===== src/rtl/mac_dot_sequencer_pkg.sv =====
// Shared definitions for the MAC dot-product sequencer: default widths, MAC
// pipeline geometry, FSM state encodings and the job-length saturation helper.
package mac_dot_sequencer_pkg;

  localparam int DEFAULT_NO_OF_BITS = 16;
  localparam int DEFAULT_ADDR_BITS  = 10;

  // The MAC delays `a` by two registers and `b`/`c`/`d` by one, so a product
  // can first be fed back on `c` one transfer after the pipe fills.
  localparam int MAC_PIPE_DEPTH   = 2;
  localparam int C_FEEDBACK_START = MAC_PIPE_DEPTH + 1;

  localparam logic [1:0] ST_IDLE     = 2'd0;
  localparam logic [1:0] ST_PREFETCH = 2'd1;
  localparam logic [1:0] ST_STREAM   = 2'd2;
  localparam logic [1:0] ST_FINISH   = 2'd3;

  // Requested lengths beyond the addressable memory depth are clipped to it.
  function automatic int unsigned sat_length(input int unsigned req,
                                             input int unsigned addr_bits);
    int unsigned depth;
    depth = 32'd1 << addr_bits;
    return (req > depth) ? depth : req;
  endfunction

endpackage


===== src/rtl/mac_dot_sequencer_if.sv =====
// Bundle of job control, weight/pixel memory read ports, MAC operand ports and
// result signals seen by the dot-product sequencer.
interface mac_dot_sequencer_if
  import mac_dot_sequencer_pkg::*;
#(
  parameter int NO_OF_BITS = DEFAULT_NO_OF_BITS,
  parameter int ADDR_BITS  = DEFAULT_ADDR_BITS
);

  // Job control from the layer controller
  logic                      start;
  logic [ADDR_BITS:0]        length;

  // Weight and pixel memories (synchronous read, data one cycle later)
  logic [ADDR_BITS-1:0]      w_addr;
  logic                      w_rd_en;
  logic [NO_OF_BITS-1:0]     w_rdata;
  logic [ADDR_BITS-1:0]      x_addr;
  logic                      x_rd_en;
  logic [NO_OF_BITS-1:0]     x_rdata;

  // MAC operands; `c` carries a full-width partial sum, the MAC keeps its low half
  logic [NO_OF_BITS-1:0]     a;
  logic [NO_OF_BITS-1:0]     b;
  logic [2*NO_OF_BITS-1:0]   c;
  logic [NO_OF_BITS-1:0]     d;
  logic                      a_valid;
  logic                      b_valid;
  logic                      c_valid;
  logic                      d_valid;
  logic [2*NO_OF_BITS-1:0]   mac_out;

  // Job result
  logic [2*NO_OF_BITS-1:0]   result;
  logic                      result_valid;
  logic                      busy;

  modport master (
    input  start, length, w_rdata, x_rdata, mac_out,
    output w_addr, w_rd_en, x_addr, x_rd_en,
    output a, b, c, d, a_valid, b_valid, c_valid, d_valid,
    output result, result_valid, busy
  );

  modport slave (
    output start, length, w_rdata, x_rdata, mac_out,
    input  w_addr, w_rd_en, x_addr, x_rd_en,
    input  a, b, c, d, a_valid, b_valid, c_valid, d_valid,
    input  result, result_valid, busy
  );

endinterface


===== src/rtl/mac_dot_sequencer.sv =====
// Streams N weight/pixel pairs into the pre-add/multiply/add MAC as two
// interleaved partial-sum chains, then adds the chains into one dot product.
module mac_dot_sequencer
  import mac_dot_sequencer_pkg::*;
#(
  parameter int NO_OF_BITS = DEFAULT_NO_OF_BITS,
  parameter int ADDR_BITS  = DEFAULT_ADDR_BITS
) (
  input logic                 clk,
  input logic                 reset,
  mac_dot_sequencer_if.master bus
);

  localparam int RW = 2 * NO_OF_BITS;
  // Counter must reach N+1 with N up to 2^ADDR_BITS.
  localparam int CW = ADDR_BITS + 2;

  logic [1:0]    state;
  logic [CW-1:0] cnt;
  logic [CW-1:0] len;
  logic          zero_job;
  logic [RW-1:0] hold;
  logic [RW-1:0] result_q;
  logic          result_valid_q;
  logic          stream_last;

  assign stream_last = (cnt == len + CW'(1));

  // NOTE: state registers use non-blocking assignments so every flop samples
  // pre-edge values, independent of statement order inside the block.
  always_ff @(posedge clk) begin
    if (reset) begin
      state          <= ST_IDLE;
      cnt            <= '0;
      len            <= '0;
      zero_job       <= 1'b0;
      hold           <= '0;
      result_q       <= '0;
      result_valid_q <= 1'b0;
    end else begin
      result_valid_q <= 1'b0;
      case (state)
        ST_IDLE: begin
          if (bus.start) begin
            len      <= CW'(sat_length(32'(bus.length), ADDR_BITS));
            cnt      <= '0;
            zero_job <= (bus.length == '0);
            state    <= (bus.length == '0) ? ST_FINISH : ST_PREFETCH;
          end
        end
        ST_PREFETCH: state <= ST_STREAM;
        ST_STREAM: begin
          if (stream_last) begin
            // mac_out here is the chain ending at N-2; the other chain lands next cycle.
            hold  <= bus.mac_out;
            cnt   <= '0;
            state <= ST_FINISH;
          end else begin
            cnt <= cnt + CW'(1);
          end
        end
        ST_FINISH: begin
          result_q       <= zero_job ? '0 : hold + bus.mac_out;
          result_valid_q <= 1'b1;
          state          <= ST_IDLE;
        end
        default: state <= ST_IDLE;
      endcase
    end
  end

  // NOTE: every output gets a default before the case so no path leaves a
  // signal unassigned and no latch is inferred.
  always_comb begin
    bus.w_addr  = '0;
    bus.w_rd_en = 1'b0;
    bus.x_addr  = '0;
    bus.x_rd_en = 1'b0;
    bus.a       = '0;
    bus.b       = '0;
    bus.c       = '0;
    bus.d       = '0;
    bus.a_valid = 1'b0;
    bus.b_valid = 1'b0;
    bus.c_valid = 1'b0;
    bus.d_valid = 1'b0;
    case (state)
      ST_PREFETCH: bus.w_rd_en = 1'b1;
      ST_STREAM: begin
        bus.a_valid = 1'b1;
        bus.b_valid = 1'b1;
        bus.c_valid = 1'b1;
        bus.d_valid = 1'b1;
        bus.w_addr  = ADDR_BITS'(cnt + CW'(1));
        bus.w_rd_en = (cnt + CW'(1) < len);
        bus.x_addr  = ADDR_BITS'(cnt);
        bus.x_rd_en = (cnt < len);
        // Pixel j-1 is paired with weight j to match the extra register on `a`.
        if (cnt < len)
          bus.a = bus.w_rdata;
        if ((cnt != '0) && (cnt <= len))
          bus.b = bus.x_rdata;
        if (cnt >= CW'(C_FEEDBACK_START))
          bus.c = bus.mac_out;
      end
      default: ;
    endcase
  end

  assign bus.result       = result_q;
  assign bus.result_valid = result_valid_q;
  assign bus.busy         = (state != ST_IDLE);

endmodule


===== src/flat_wrapper.sv =====
// flat-port wrapper written by rule: the top's interface ports become plain ports
module mac_dot_sequencer_flat import mac_dot_sequencer_pkg::*;
#(
  parameter int NO_OF_BITS = DEFAULT_NO_OF_BITS,
  parameter int ADDR_BITS  = DEFAULT_ADDR_BITS
)
  (clk, reset, bus_start, bus_length, bus_w_rdata, bus_x_rdata, bus_mac_out, bus_w_addr, bus_w_rd_en, bus_x_addr, bus_x_rd_en, bus_a, bus_b, bus_c, bus_d, bus_a_valid, bus_b_valid, bus_c_valid, bus_d_valid, bus_result, bus_result_valid, bus_busy);
  mac_dot_sequencer_if #(.NO_OF_BITS(NO_OF_BITS), .ADDR_BITS(ADDR_BITS)) bus_i ();
  input logic clk;
  input logic reset;
  input wire logic [$bits(bus_i.start)-1:0] bus_start;
  input wire logic [$bits(bus_i.length)-1:0] bus_length;
  input wire logic [$bits(bus_i.w_rdata)-1:0] bus_w_rdata;
  input wire logic [$bits(bus_i.x_rdata)-1:0] bus_x_rdata;
  input wire logic [$bits(bus_i.mac_out)-1:0] bus_mac_out;
  output wire logic [$bits(bus_i.w_addr)-1:0] bus_w_addr;
  output wire logic [$bits(bus_i.w_rd_en)-1:0] bus_w_rd_en;
  output wire logic [$bits(bus_i.x_addr)-1:0] bus_x_addr;
  output wire logic [$bits(bus_i.x_rd_en)-1:0] bus_x_rd_en;
  output wire logic [$bits(bus_i.a)-1:0] bus_a;
  output wire logic [$bits(bus_i.b)-1:0] bus_b;
  output wire logic [$bits(bus_i.c)-1:0] bus_c;
  output wire logic [$bits(bus_i.d)-1:0] bus_d;
  output wire logic [$bits(bus_i.a_valid)-1:0] bus_a_valid;
  output wire logic [$bits(bus_i.b_valid)-1:0] bus_b_valid;
  output wire logic [$bits(bus_i.c_valid)-1:0] bus_c_valid;
  output wire logic [$bits(bus_i.d_valid)-1:0] bus_d_valid;
  output wire logic [$bits(bus_i.result)-1:0] bus_result;
  output wire logic [$bits(bus_i.result_valid)-1:0] bus_result_valid;
  output wire logic [$bits(bus_i.busy)-1:0] bus_busy;
  assign bus_i.start = bus_start;
  assign bus_i.length = bus_length;
  assign bus_i.w_rdata = bus_w_rdata;
  assign bus_i.x_rdata = bus_x_rdata;
  assign bus_i.mac_out = bus_mac_out;
  assign bus_w_addr = bus_i.w_addr;
  assign bus_w_rd_en = bus_i.w_rd_en;
  assign bus_x_addr = bus_i.x_addr;
  assign bus_x_rd_en = bus_i.x_rd_en;
  assign bus_a = bus_i.a;
  assign bus_b = bus_i.b;
  assign bus_c = bus_i.c;
  assign bus_d = bus_i.d;
  assign bus_a_valid = bus_i.a_valid;
  assign bus_b_valid = bus_i.b_valid;
  assign bus_c_valid = bus_i.c_valid;
  assign bus_d_valid = bus_i.d_valid;
  assign bus_result = bus_i.result;
  assign bus_result_valid = bus_i.result_valid;
  assign bus_busy = bus_i.busy;
  mac_dot_sequencer #(.NO_OF_BITS(NO_OF_BITS), .ADDR_BITS(ADDR_BITS)) u_core (.clk(clk), .reset(reset), .bus(bus_i));
endmodule

===== config.mk =====
export PLATFORM = asap7
export DESIGN_NAME = mac_dot_sequencer_flat
export DESIGN_NICKNAME = d
export VERILOG_FILES = /design/src/rtl/mac_dot_sequencer_pkg.sv /design/src/rtl/mac_dot_sequencer_if.sv /design/src/rtl/mac_dot_sequencer.sv /design/src/flat_wrapper.sv
export SDC_FILE = /design/constraint.sdc
export NUM_CORES = 1
export LEC_CHECK = 0
export BUFFER_PORTS_ARGS = -buffer_cell BUFx3_ASAP7_75t_R
export CELL_PAD_IN_SITES_DETAIL_PLACEMENT = 0
export CELL_PAD_IN_SITES_GLOBAL_PLACEMENT = 1
export CORE_UTILIZATION = 42
export CORNER = BC
export CTS_CLUSTER_SIZE = 16
export DETAILED_ROUTE_END_ITERATION = 10
export HOLD_SLACK_MARGIN = 5.0
export PLACE_DENSITY_LB_ADDON = 0.1
export SKIP_CTS_REPAIR_TIMING = 1
export SLEW_MARGIN = 20
export SYNTH_ARGS = -nofsm -noshare
export SYNTH_HDL_FRONTEND = slang
export SYNTH_SLANG_ARGS = --single-unit

===== constraint.sdc =====
# times in ps, capacitances in fF
create_clock -name clk -period 400 [get_ports clk]
set_input_delay 40 -clock clk [delete_from_list [all_inputs] [get_ports clk]]
set_output_delay 40 -clock clk [all_outputs]
set_load 2 [all_outputs]

==> impl_metrics.toml <==
[run_status]
outcome = "finished clean"

[global_route]
grt_util_all_layers_pct = 9.90
grt_overflow_total = 0
grt_pass1_vias = 8254
grt_max_degree = 34
grt_pass1_wl_um = 4190

[timing]
timing.final.crit_period_ps = 385
report.final.slew_viol_count = 0
hold_slack_ps = 5.72
rsz0062_at_grt = "false"
setup_viol = 0
tightest_slew_ps = 162
finalClockSkew_ps = 4.67
hold_viol_final = 0
fmax_mhz = 2600
tns_ps = 0
min_period_over_period_pct = 96.2
maxSlewHeadroom_pct = 49.3

[setup_path]
startpoint_type = "register"
cpLargestDelayFamily = "simple AND/OR/NAND/NOR gates"
crit_buf_inv = 1
critPathCaptureType = "primary output"
crit_path_frequent_cell = "OR4x1"
arrival_ps = 345
critPathKind = "register to primary output"
worstPathCellList = "OR4x1 > OR3x2 > OR4x1 > NOR2x1 > MAJx2 > NAND2x1 > OA211x2 > AO22x1 > AO21x1 > BUFx3"
slowest_delay_ps = 51
crit_slowest_cell = "DFFHQNx1"
critPathMaxFanout = 10
required_ps = 360

[floorplan]
die-area_sq_um = 330
initial_core_util_pct = 42.8
die_h_um = 18.2
placementRows = 59
chipWidth_um = 18.2
ioPinCount = 218
core_sq_um = 256

[layout]
layoutNonFillerInstCount = 1222
layout_common_cells = "BUFx3, AND2x2, INVx1"
fin_nets = 1179
fin_area_sq_um = 130
antenna_cells = 0
area_growth_pct = 18.1
num-fill-cells = 1454
drive_gt1_share_pct = 53.3
final_common_cell = "BUFx3"

[placed_design]
dp_hpwl_um = 2150
dpl.cell_count = 1206
globalplace.congestion = 0.562
port_buffers = 201
placed_cell_area_sq_um = 127

[clocking]
cts.sinks = 91
cts_tree = "built"
htree_num_levels = 3
clock_path_buffers = 2
insertion_delay_ps = 51
cts_buffers = 9
cts-root-buf = "BUFx4"
clk_pin_slew_worst_paths_ps = 23

[detailed_routing]
wl_um = 2740
wl_m2_um = 1140
antenna_left = 0
drt-pass1-iter-count = 4
first_iter_violations = 262
vias_per_cell = 7.31
wl_per_cell_um = 2.25
dr_total_vias = 8934
wl_m4_um = 220
drc = 0
dr_wl_m3_um = 1270

[synthesis]
synth.distinct_cells = 45
synthFlopType = "DFFHQNx1"
syn_area_per_cell_sq_um = 0.118
syn_area_sq_um = 110
synth_seq_area_share_pct = 24.2
ys_warn_count = 1
ys_ff_latch = 91
syn_inst = 930
synth_async_sr_flop_share_pct = 0

[pwr]
vdd_drop_max_uv = 2120
p_leak_nw = 98.5
total_power_w = 0.000856
power_density_nw_per_um2 = 6600

[min_path]
hold_path.class = "input pin to register"

[run]
cap_violations = 0
## state kept, by name, summed over array words and instances, names as in the netlist
name	flops
u_core.cnt	12
u_core.hold	32
u_core.zero_job	1
u_core.bus.result	32
u_core.bus.result_valid	1
u_core.state	2
u_core.len	11
## worst paths after layout
check / from / end / slack (ps) / cells after the start
worst max-delay path: u_core.cnt[3] / bus_w_rd_en / 15 / 10
worst min-delay path: bus_start / u_core.state[1] / 6 / 3
worst max register to register: u_core.len[2] / u_core.hold[5] / 76 / 7
worst min register to register: u_core.bus.result[17] / u_core.bus.result[17] / 36 / 1
## per-stage QoR
| step | setup WS (ps) | utilization, % |
|---|---|---|
| CTS | 9.64 | 50.6 |
| detailed placement | 69.4 | 49.7 |
| finish | 15.2 | 50.6 |
| global route | 3.54 | 50.6 |
| floorplan | 93.9 | - |
| global placement | 71.5 | 49.7 |
## cell families (layout without fill, tap and decap cells)
group | Yosys count | count (layout) | synth area share [%]
and+or+nand+nor | 304 | 304 | 25.2
AOI/OAI and AO/OA | 248 | 248 | 26.7
buffers and inverters | 182 | 341 | 9.29
DFF | 91 | 91 | 24.2
xor gates and xnor gates | 78 | 78 | 11.4
adders and majority gates | 26 | 26 | 3.17
other | 1 | 16 | 0.0399
## worst reg2reg max path, delay by kind of cell (launching register included)
kind            cells  stage delay (ps)
compound gates      2               60
simple gates        5              191
flops               1               63
## cells in the mapped netlist (25+ instances only)
master	number	share of area [%]
OA211x2	54	5.7
AO21x1	63	5.0
NOR2x1	27	2.2
OA21x2	35	3.3
DFFHQNx1	91	24
OAI22x1	29	3.9
AND3x1	71	5.7
BUFx2	67	4.5
MAJx2	25	3.0
AND2x2	123	9.8
INVx1	108	4.3
XNOR2x2	69	10
## area by class of cell
class	count	area [sq um]	area share, %
inverter	109	4.78	3.69
tap	118	3.44	2.65
multi-input combinational	656	73.0	56.3
sequential	91	26.5	20.5
clock inverter	4	0.335	0.259
tie	16	0.700	0.540
clock buffer	11	1.79	1.38
timing repair buffer	217	19.1	14.7
## where the power goes
part           switching, W  internal (W)
clock              0.000134      0.000127
sequential        0.0000105      0.000354
combinational      0.000117      0.000114
## routing by layer
layer	GRT usage (%)	share of wire [%]
M2	23.4	42
M3	19.1	46
M4	3.23	8.0
M5	2.59	4.2
M6	0	0
M7	0	0
No activity file was read; power rests on OpenSTA's default activity.
